`src/rtl/millisec_pulse_meter.sv`:
```
// Measures the synchronised high time of iPULSE and reports it in whole milliseconds (saturating).
// Busy 3 clocks after the input rises; oVALID strobes one clock after the falling edge is seen.
module millisec_pulse_meter #(
  parameter int CYCLES_PER_MS = 50000,
  parameter int COUNT_WIDTH   = 8
) (
  input  logic                   iCLOCK50,
  input  logic                   iRST,
  input  logic                   iENABLE,
  input  logic                   iPULSE,
  output logic [COUNT_WIDTH-1:0] oMILLISEC_COUNT,
  output logic                   oVALID,
  output logic                   oOVERFLOW,
  output logic                   oBUSY
);

  localparam int SUB_W = (CYCLES_PER_MS > 1) ? $clog2(CYCLES_PER_MS) : 1;
  localparam logic [SUB_W-1:0] SUB_LAST = SUB_W'(CYCLES_PER_MS - 1);

  typedef enum logic [1:0] {
    IDLE    = 2'd0,
    MEASURE = 2'd1,
    DONE    = 2'd2
  } state_t;

  state_t                 r_state;
  state_t                 w_state_nxt;
  logic                   r_sync1;
  logic                   r_sync2;
  logic                   r_s_d;
  logic [SUB_W-1:0]       r_sub;
  logic [COUNT_WIDTH-1:0] r_ms;
  logic                   r_ovf;
  logic [COUNT_WIDTH-1:0] r_count;
  logic                   r_count_ovf;
  logic                   w_rise;
  logic                   w_fall;
  logic                   w_start;
  logic                   w_count_en;
  logic                   w_finish;

  assign w_rise = r_sync2 & ~r_s_d;
  assign w_fall = ~r_sync2 & r_s_d;

  always_ff @(posedge iCLOCK50 or posedge iRST) begin
    if (iRST) begin
      r_sync1 <= 1'b0;
      r_sync2 <= 1'b0;
      r_s_d   <= 1'b0;
    end else begin
      r_sync1 <= iPULSE;
      r_sync2 <= r_sync1;
      r_s_d   <= r_sync2;
    end
  end

  always_ff @(posedge iCLOCK50 or posedge iRST) begin
    if (iRST) begin
      r_state <= IDLE;
    end else begin
      r_state <= w_state_nxt;
    end
  end

  // Abort on iENABLE low outranks a coincident fall, so no result is published.
  always_comb begin
    w_state_nxt = r_state;
    w_start     = 1'b0;
    w_count_en  = 1'b0;
    w_finish    = 1'b0;
    case (r_state)
      IDLE: begin
        if (w_rise && iENABLE) begin
          w_state_nxt = MEASURE;
          w_start     = 1'b1;
        end
      end
      MEASURE: begin
        if (!iENABLE) begin
          w_state_nxt = IDLE;
        end else if (w_fall) begin
          w_state_nxt = DONE;
          w_finish    = 1'b1;
        end else if (r_sync2) begin
          w_count_en  = 1'b1;
        end
      end
      DONE: begin
        w_state_nxt = IDLE;
      end
      default: begin
        w_state_nxt = IDLE;
      end
    endcase
  end

  // The rise cycle itself is the first high cycle, hence sub starts at 1.
  always_ff @(posedge iCLOCK50 or posedge iRST) begin
    if (iRST) begin
      r_sub <= '0;
      r_ms  <= '0;
      r_ovf <= 1'b0;
    end else if (w_start) begin
      r_sub <= SUB_W'(1);
      r_ms  <= '0;
      r_ovf <= 1'b0;
    end else if (w_count_en) begin
      if (r_sub == SUB_LAST) begin
        r_sub <= '0;
        if (&r_ms) begin
          r_ovf <= 1'b1;
        end else begin
          r_ms <= r_ms + COUNT_WIDTH'(1);
        end
      end else begin
        r_sub <= r_sub + SUB_W'(1);
      end
    end
  end

  // Results are loaded on entry to DONE so they are stable while oVALID is high.
  always_ff @(posedge iCLOCK50 or posedge iRST) begin
    if (iRST) begin
      r_count     <= '0;
      r_count_ovf <= 1'b0;
    end else if (w_finish) begin
      r_count     <= r_ms;
      r_count_ovf <= r_ovf;
    end
  end

  assign oMILLISEC_COUNT = r_count;
  assign oOVERFLOW       = r_count_ovf;
  assign oVALID          = (r_state == DONE);
  assign oBUSY           = (r_state == MEASURE);

endmodule
```
`config.mk`:
```
export PLATFORM = asap7
export DESIGN_NAME = millisec_pulse_meter
export DESIGN_NICKNAME = d
export VERILOG_FILES = /design/src/rtl/millisec_pulse_meter.sv
export SDC_FILE = /design/constraint.sdc
export NUM_CORES = 1
export LEC_CHECK = 0
export BUFFER_PORTS_ARGS = -buffer_cell BUFx2_ASAP7_75t_R
export CAP_MARGIN = 0
export CORE_MARGIN = 1.2
export CORE_UTILIZATION = 35
export CORNER = BC
export CTS_CLUSTER_DIAMETER = 15
export DETAILED_ROUTE_END_ITERATION = 7
export GPL_TIMING_DRIVEN = 0
export HOLD_SLACK_MARGIN = 2.0
export PLACE_DENSITY = 0.6
export SETUP_SLACK_MARGIN = 40.0
export SYNTH_ARGS = -nofsm -noshare
export SYNTH_HDL_FRONTEND = slang
export SYNTH_SLANG_ARGS = --single-unit
export TNS_END_PERCENT = 50
```
`constraint.sdc`:
```
# times in ps, capacitances in fF
create_clock -name iCLOCK50 -period 275 [get_ports iCLOCK50]
set_input_delay 55 -clock iCLOCK50 [delete_from_list [all_inputs] [get_ports iCLOCK50]]
set_output_delay 55 -clock iCLOCK50 [all_outputs]
set_load 3 [all_outputs]
```
* Word-level counts from Yosys, hierarchy flattened
Cells that the tools add are included.
Widths: inputs -> output; s select.
** Cells by class
- $lt $le $gt $ge :: 0
- Div/mod/pow operators :: 0
- $mul :: 0
- $add $sub $neg :: 2
- Bitwise logic cells :: 4
- Equal/unequal tests :: 6
- Reductions and logical operators :: 9
- Shift operators :: 0
- Multiplexer cells :: 24
** Operator list (count)
- $mux 16 :: 3
- $mux 8 :: 4
- $add 16x1->16 const B :: 1
- $eq 16x16->1 const B :: 1
- $mux 1 :: 13
- $add 8x1->8 const B :: 1
- $reduce_and 8->1 :: 1
- $mux 2 :: 3
- $reduce_and 3->1 :: 2
- $reduce_bool 2->1 :: 3
- $ne 2x2->1 const B :: 2
- $pmux 2 s2 :: 1
- $ne 3x2->1 const B :: 1
- $and 1x1->1 :: 2
- $eq 2x1->1 const B :: 1
- $eq 2x2->1 const B :: 1
- $logic_not 2->1 :: 1
- $not 1->1 :: 2
- $reduce_and 2->1 :: 1
- $logic_and 1x1->1 :: 1
** Storage, ports and cells
- ROM bits :: 0
- Bits in latches :: 0
- Memories kept :: 0
- Register bits :: 39
- Bits of input ports :: 4
- Output and inout bits :: 11
- Memory bits (writable) :: 0
- Logic and storage cells :: 54

* Logic depth before layout (Yosys ltp)
Gate-level depths: netlist (run 1).
- Depth in word-level cells :: 7
- Mapped depth :: 6

* Worst setup path after synthesis (run 1)
Ideal clock, no wire load.
- Path kind :: register -> register
- Start point :: reg r_sub[0]
- End point :: reg r_sub[13]
- Library setup time :: 14.8 ps
- Data required time :: 260.2 ps
- Path buffers :: 0
- Clock period less this slack :: 224.6 ps
- Arrival time :: 209.8 ps
- Cell stages (with the launch flop) :: 6
- Path slack :: 50.4 ps
- Cell sequence :: DFFASRHQNx1 OR4x2 OR4x2 OR5x1 OAI21x1 AND3x2
** Between the ends
- Cells in the longest elaborated chain, start to end :: 4
- Elaborated cells between the ends (all ways) :: 5
- Classes of those cells :: 1 x add/sub; 1 x eq/ne; 3 x mux
** RTL lines
- start, declared :: line 31 : logic [SUB_W-1:0] r_sub;
- start signal, assigned :: line 116 : r_sub <= r_sub + SUB_W'(1);
- $add 16x1->16 or $eq 16x16->1 (tied branches) :: line 116, 108
- $mux 16 * :: line 108 : if (r_sub == SUB_LAST) begin
- $mux 16 * :: line 107 : end else if (w_count_en) begin
- $mux 16 * :: line 103 : end else if (w_start) begin
Mark *: on every way between the ends. The rest lies on a longest branch, timed or not. The select of a mux whose other input is x is not followed.
A chain may end at the register's enable or synchronous reset.

* Worst setup path in the final report (run 1)
- Start point :: reg r_sub[3]
- End point :: reg r_sub[13]
The elaborated chain is that of the path after synthesis.

==> reports/metrics.csv, run 1 <==
metric,value,unit
setup TNS,0,ps
Synth-to-Final Area Change,18.73,%
Filler cells,463,
Routability Congestion,0.5807,
number of global-route vias before repair,1913,
Hold Slack,11.47,ps
Mapped Cells,216,
fin crit share,83.11,%
share of cells above drive strength 1,27.96,%
Overflow after GRT,0,
# diodes,0,
Main synth FF type,DFFASRHQNx1,
slew at the pin with the worst max-slew slack,243.4,ps
number of synthesized register bits,39,
Longest Clk Path Bufs,2,
asr flop ratio synth,100.0,%
Core Area,85.76,sq um
clk sinks,39,
Worst-Skew Late Latency,40,ps
Crit. End Element,register,
Initial Util,35.94,%
minimum clock period,228.6,ps
TritonRoute pass-1 iters,2,
Final Skew,4.086,ps
CTS tree,built,
GR Util All Layers,4.805,%
R2R depth,5,
Max H-tree Level,2,
Netlist Area Pre-Place,30.82,sq um
maxcap violations,0,
HPWL after DPL,383.3,microns
hold buffer count at CTS,0,
slew margin rel.,23.94,%
clock slew at reported path FFs,27,ps
Clock Tree Root,BUFx2,
fmax,4.375,GHz
Port Buf Inserts,14,
Die Width,11.78,microns
Power Density,11400,mW/mm^2
final hold violation count,0,
RSZ-0062 raised after global routing,no,
Routed WL,535,microns
Hold Path Class,input port to register,
DRC,0,
CP Launch Type,register,
detailed-route wire length per cell,1.542,microns
die area,138.9,sq um
ranking of synthesized cells by area,"DFFASRHQNx1 (48%), OR3x1 (5.1%), INVx1 (4.7%)",
CTS resizes,0,
sequential share of the synthesized area,47.97,%
status,finished clean,
vias after detailed routing,2104,
largest area contributor in the netlist,DFFASRHQNx1,
peak supply drop,2.751,mV
Die Y-Extent,11.78,microns
post-DR vias/cell,6.063,
Power Total,0.4172,mW
DR iter-0 viols,46,
Final setup viols,0,
CTS Buf Count,5,
fin nets,282,
Routed Antenna Nets,0,
Avg Inst Size Synth,0.1427,sq um
first-pass GRT wire length,876,microns
largest net degree at the start of global routing,40,
leakage dissipation,16.99,nW
worst path required time,302,ps
Hold Crit Depth,1,
library cells used by synthesis,32,
crit path kind,register to register,
Worst Path Arrival,255,ps
top cell type's share of synthesized area,47.97,%
Multi-input gate area,14.04,sq um
crit-path max FO,7,
Ports,15,
Reg area,14.78,sq um
Yosys warning count,1,
"Slew Viols, Final",0,
row cnt,34,
-- where the power goes --
| group | total [mW] | switching (mW) | internal, mW |
|---|---|---|---|
| Clock | 0.140 | 0.0728 | 0.0676 |
| Sequential | 0.180 | 0.00939 | 0.170 |
| Combinational | 0.0971 | 0.0531 | 0.0440 |
| Total | 0.417 | 0.135 | 0.282 |
-- final timing paths --
check / startpoint / to / slack [ps]
worst max-delay path: r_sub[3] / r_sub[13] / 46
worst min-delay path: iPULSE / r_sync1 / 11
worst max register to register: r_sub[3] / r_sub[13] / 46
worst min register to register: r_sync1 / r_sync2 / 32
max in group asynchronous: iRST / r_sub[1] / 163
min in group asynchronous: iRST / oMILLISEC_COUNT[7] / 73
-- sequential cells by signal, indices dropped and copies added (netlist names) --
register	cells
r_sub	16
oMILLISEC_COUNT	8
r_ms	8
r_state	2
oOVERFLOW	1
r_ovf	1
r_s_d	1
r_sync1	1
r_sync2	1
-- cell type report --
| type | instances | area share, % |
|---|---|---|
| Tie cell | 39 | 4.661 |
| Clock buffer | 7 | 2.112 |
| Tap cell | 68 | 5.418 |
| Multi-Input combinational cell | 136 | 38.37 |
| Inverter | 33 | 3.944 |
| Buffer | 7 | 1.394 |
| Clock inverter | 1 | 0.1992 |
| Timing Repair Buffer | 17 | 3.506 |
| Sequential cell | 39 | 40.40 |
-- cells in the mapped netlist, types with 2 or more instances --
cell         count
NOR3x1           2
AND5x1           3
NOR2x1           7
DFFASRHQNx1     39
OA21x2          12
OR5x1            7
AND3x1           8
OR4x2            3
AND4x1           7
AO32x1           2
NAND2x1         15
OR3x1           18
OA211x2          4
AO21x1           2
AO22x1           2
OAI21x1          9
AND2x2          12
OR4x1            4
OR2x2            6
INVx1           33
AOI21x1          2
XOR2x2           3
BUFx2            7
-- stage by stage --
| stage | setup slack [ps] | std cells | cell area (sq um) | utilization, % |
|---|---|---|---|---|
| 3_5_place_dp | 41.36 | 336 | 35.49 | 41.38 |
| 3_3_place_gp | 40.34 | 336 | 35.49 | 41.38 |
| 6_report | 46.45 | 347 | 36.60 | 42.67 |
| 2_1_floorplan | 50.39 | 254 | 32.48 | - |
| 4_1_cts | 41.23 | 345 | 36.42 | 42.47 |
| 5_1_grt | 41.78 | 347 | 36.60 | 42.67 |
-- critical path, cell delays in order, from the launching register on --
cell	delay (ps)
DFFASRHQNx1	49
OR4x2	42
OR4x2	43
OR5x1	47
OAI21x1	12
AND3x2	21
-- cells by family (layout without fill, tap and decap cells) --
| group | count (synthesis) | after routing | share of synthesized area, % |
|---|---|---|---|
| compound gates | 35 | 35 | 13.06 |
| xor+xnor | 5 | 5 | 2.649 |
| fa+ha+maj | 1 | 1 | 0.4257 |
| buf+inv | 40 | 65 | 6.339 |
| flops | 39 | 39 | 47.97 |
| other cells | 1 | 39 | 0.1419 |
| simple gates | 95 | 95 | 29.42 |
-- per-layer routing --
layer  vias to the layer above  track usage, %  routed length (microns)
M4                          12           1.418                       36
M7                           -               0                        0
M6                           0               0                        0
M2                        1178           10.78                      213
M3                          85           10.01                      273
M5                           0           1.166                       11
M1                         829               -                        -
-- cells in the final DEF (no fill, tap or decap), types with 4 or more instances in the layout --
cell and count:
AND3x1 8, OR5x1 7, OR2x2 6, BUFx2 26, AND4x1 7, OA21x2 12
OAI21x1 9, TIEHIx1 39, DFFASRHQNx1 39, INVx1 33, OR4x1 4, OR3x1 18
OA211x2 4, NOR2x1 7, NAND2x1 15, AND2x2 12
-- timing repair --
| action | 4_1_cts | 5_1_grt |
|---|---|---|
| hold endpoints to repair | 0 | 0 |
| endpoints found under the setup margin | 1 | 1 |
| setup buffers | 1 | 2 |
| cloned | 0 | 0 |
Power figures use the tool's default switching activity.
==> run 2, diff against run 1 <==
--- a/config.mk
+++ b/config.mk
@@ -14,7 +14,7 @@
 export DETAILED_ROUTE_END_ITERATION = 7
 export GPL_TIMING_DRIVEN = 0
 export HOLD_SLACK_MARGIN = 2.0
-export PLACE_DENSITY = 0.6
+export PLACE_DENSITY = 0.62
 export SETUP_SLACK_MARGIN = 40.0
 export SYNTH_ARGS = -nofsm -noshare
 export SYNTH_HDL_FRONTEND = slang
==> constraint.sdc (replaced) <==
# times in ps, capacitances in fF
create_clock -name iCLOCK50 -period 210 [get_ports iCLOCK50]
set_input_delay 42 -clock iCLOCK50 [delete_from_list [all_inputs] [get_ports iCLOCK50]]
set_output_delay 42 -clock iCLOCK50 [all_outputs]
set_load 3 [all_outputs]
==> reports/metrics.csv, run 2 (synthesized netlist as in run 1, its figures left out) <==
metric,value,unit,change
status,finished with violations,,was finished clean
violated checks,negative setup slack,,
Hold Path Class,input port to register,,unchanged
final worst slack,-2.829,ps,was 46.45 ps
share of cells above drive strength 1,34.00,%,was 27.96%
largest net degree at the start of global routing,40,,unchanged
Power Total,0.5113,mW,was 0.4172 mW
Crit. End Element,register,,unchanged
"Slew Viols, Final",0,,unchanged
die area,138.9,sq um,unchanged
HPWL after DPL,391,microns,was 383.3 microns
Final setup viols,3,,was 0
number of global-route vias before repair,2052,,was 1913
vias after detailed routing,2240,,was 2104
# diodes,0,,unchanged
final core utilization,45.82,%,was 42.67%
fmax,4.699,GHz,was 4.375 GHz
Longest Clk Path Bufs,2,,unchanged
Worst Path Arrival,250,ps,was 255 ps
Top reg by flops,r_sub,,unchanged
detailed-route wire length per cell,1.560,microns,was 1.542 microns
hold path start,iPULSE,,unchanged
highest-count cells in the layout ignoring fill and taps,"DFFASRHQNx1 (39), TIEHIx1 (39), INVx1 (32), BUFx2 (21), BUFx3 (19)",,"was DFFASRHQNx1 (39), TIEHIx1 (39), INVx1 (33), BUFx2 (26), OR3x1 (18)"
TritonRoute pass-1 iters,2,,unchanged
Synth-to-Final Area Change,27.48,%,was 18.73%
final hold violation count,0,,unchanged
post-DR vias/cell,6.087,,was 6.063
Power Density,13010,mW/mm^2,was 11400 mW/mm^2
Setup WS pre-CTS,-22.81,ps,was 41.36 ps
Multi-input gate area,14.30,sq um,was 14.04 sq um
fin nets,303,,was 282
minimum clock period,212.8,ps,was 228.6 ps
first-pass GRT wire length,955,microns,was 876 microns
Overflow after GRT,0,,unchanged
Final Skew,4.138,ps,was 4.086 ps
critical register-to-register path startpoint,r_sub[0],,was r_sub[3]
DRC,0,,unchanged
crit path kind,register to register,,unchanged
slew margin rel.,25.23,%,was 23.94%
Die Width,11.78,microns,unchanged
leakage dissipation,21.95,nW,was 16.99 nW
Worst-Skew Late Latency,40,ps,about the same
Die Y-Extent,11.78,microns,unchanged
CP Launch Type,register,,unchanged
Port Buf Inserts,14,,unchanged
Clock Tree Root,BUFx2,,unchanged
Core Area,85.76,sq um,unchanged
slew at the pin with the worst max-slew slack,239.3,ps,was 243.4 ps
row cnt,34,,unchanged
fin crit share,101.3,%,was 83.11%
Filler cells,442,,was 463
Hold Crit Depth,2,,was 1
Routed Antenna Nets,0,,unchanged
DR iter-0 viols,48,,was 46
Hold Slack,10.83,ps,was 11.47 ps
Initial Util,35.94,%,unchanged
Reg area,14.78,sq um,unchanged
GR Util All Layers,5.234,%,was 4.805%
Ports,15,,unchanged
FF-to-FF setup slack,-3,ps,was 46 ps
RR Endpoint,r_ms[0],,was r_sub[13]
clock slew at reported path FFs,26,ps,was 27 ps
Worst Hold Path EP,r_sync1,,unchanged
maxcap violations,0,,unchanged
clk sinks,39,,unchanged
setup TNS,-3.848,ps,was 0 ps
max reg flops,16,,unchanged
CTS tree,built,,unchanged
CTS Buf Count,5,,unchanged
R2R depth,6,,was 5
worst path required time,248,ps,was 302 ps
crit-path max FO,7,,unchanged
Routability Congestion,0.5367,,was 0.5807
Max H-tree Level,2,,unchanged
RSZ-0062 raised after global routing,yes,,was no
Routed WL,574,microns,was 535 microns
peak supply drop,3.044,mV,was 2.751 mV
[run 2: cell count changes in the layout (fill, tap and decap cells not counted), moves of 4 or more]
cell,change
BUFx6f,+10
AND2x2,-4
AND2x4,+4
BUFx2,-5
BUFx3,+16
[run 2: through the flow]
stage | cell area [sq um] | instances
finish | 39.29 | 368
global route | 39.29 | 368
CTS | 38.72 | 363
detailed placement | 35.56 | 336
global placement | 35.56 | 336
floorplan | 32.56 | 254
[run 2: critical path, cell delays in order (launching register included)]
cell	delay, ps
DFFASRHQNx1	47
OR4x2	38
BUFx6f	15
OR4x1	24
OR4x2	37
OR3x1	23
OA211x2	25
[run 2: final cells by class]
cell class              count  share of cell area [%]
well taps                  68                   5.046
repair buffers             38                   8.868
flip-flops and latches     39                   37.63
clock inverters             2                  0.3711
clock buffers               6                   1.113
tie cells                  39                   4.341
inverters                  33                   3.711
multi-input cells         136                   36.40
plain buffers               7                   2.523
[run 2: what timing repair did]
item | 4_1_cts | 5_1_grt
endpoints found under the setup margin | 37 | 36
hold buffers | 1 | 0
pin swaps | 35 | 24
setup buffers | 18 | 5
resized for setup | 26 | 3
cloned | 0 | 0
endpoints found under the hold margin | 1 | 0
[run 2: routing by layer]
layer  routed length (microns)  global-route usage (%)  vias up
M1                           -                       -      869
M2                         221                   11.55     1261
M3                         300                   11.08       97
M4                          38                   1.534       13
M5                          13                   1.255        0
M6                           0                       0        0
M7                           0                       0        -
[run 2: power by group]
part           total (mW)  internal (mW)  switching [mW]
registers           0.235          0.223          0.0116
logic               0.138         0.0656          0.0721
clock network       0.139         0.0436          0.0954
total               0.511          0.332           0.179
[run 2: how the worst max path moves through the flow]
stage	start	endpoint	slack, ps	depth (start not counted)
after floorplan	r_sub[0]	r_sub[13]	-13	5
after global placement	r_sub[0]	r_sub[13]	-23	5
after detailed placement	r_sub[0]	r_sub[13]	-23	5
after CTS	r_sub[2]	r_sub[13]	-4	5
after global routing	r_sub[0]	r_ms[0]	-6	6
final	r_sub[0]	r_ms[0]	-3	6
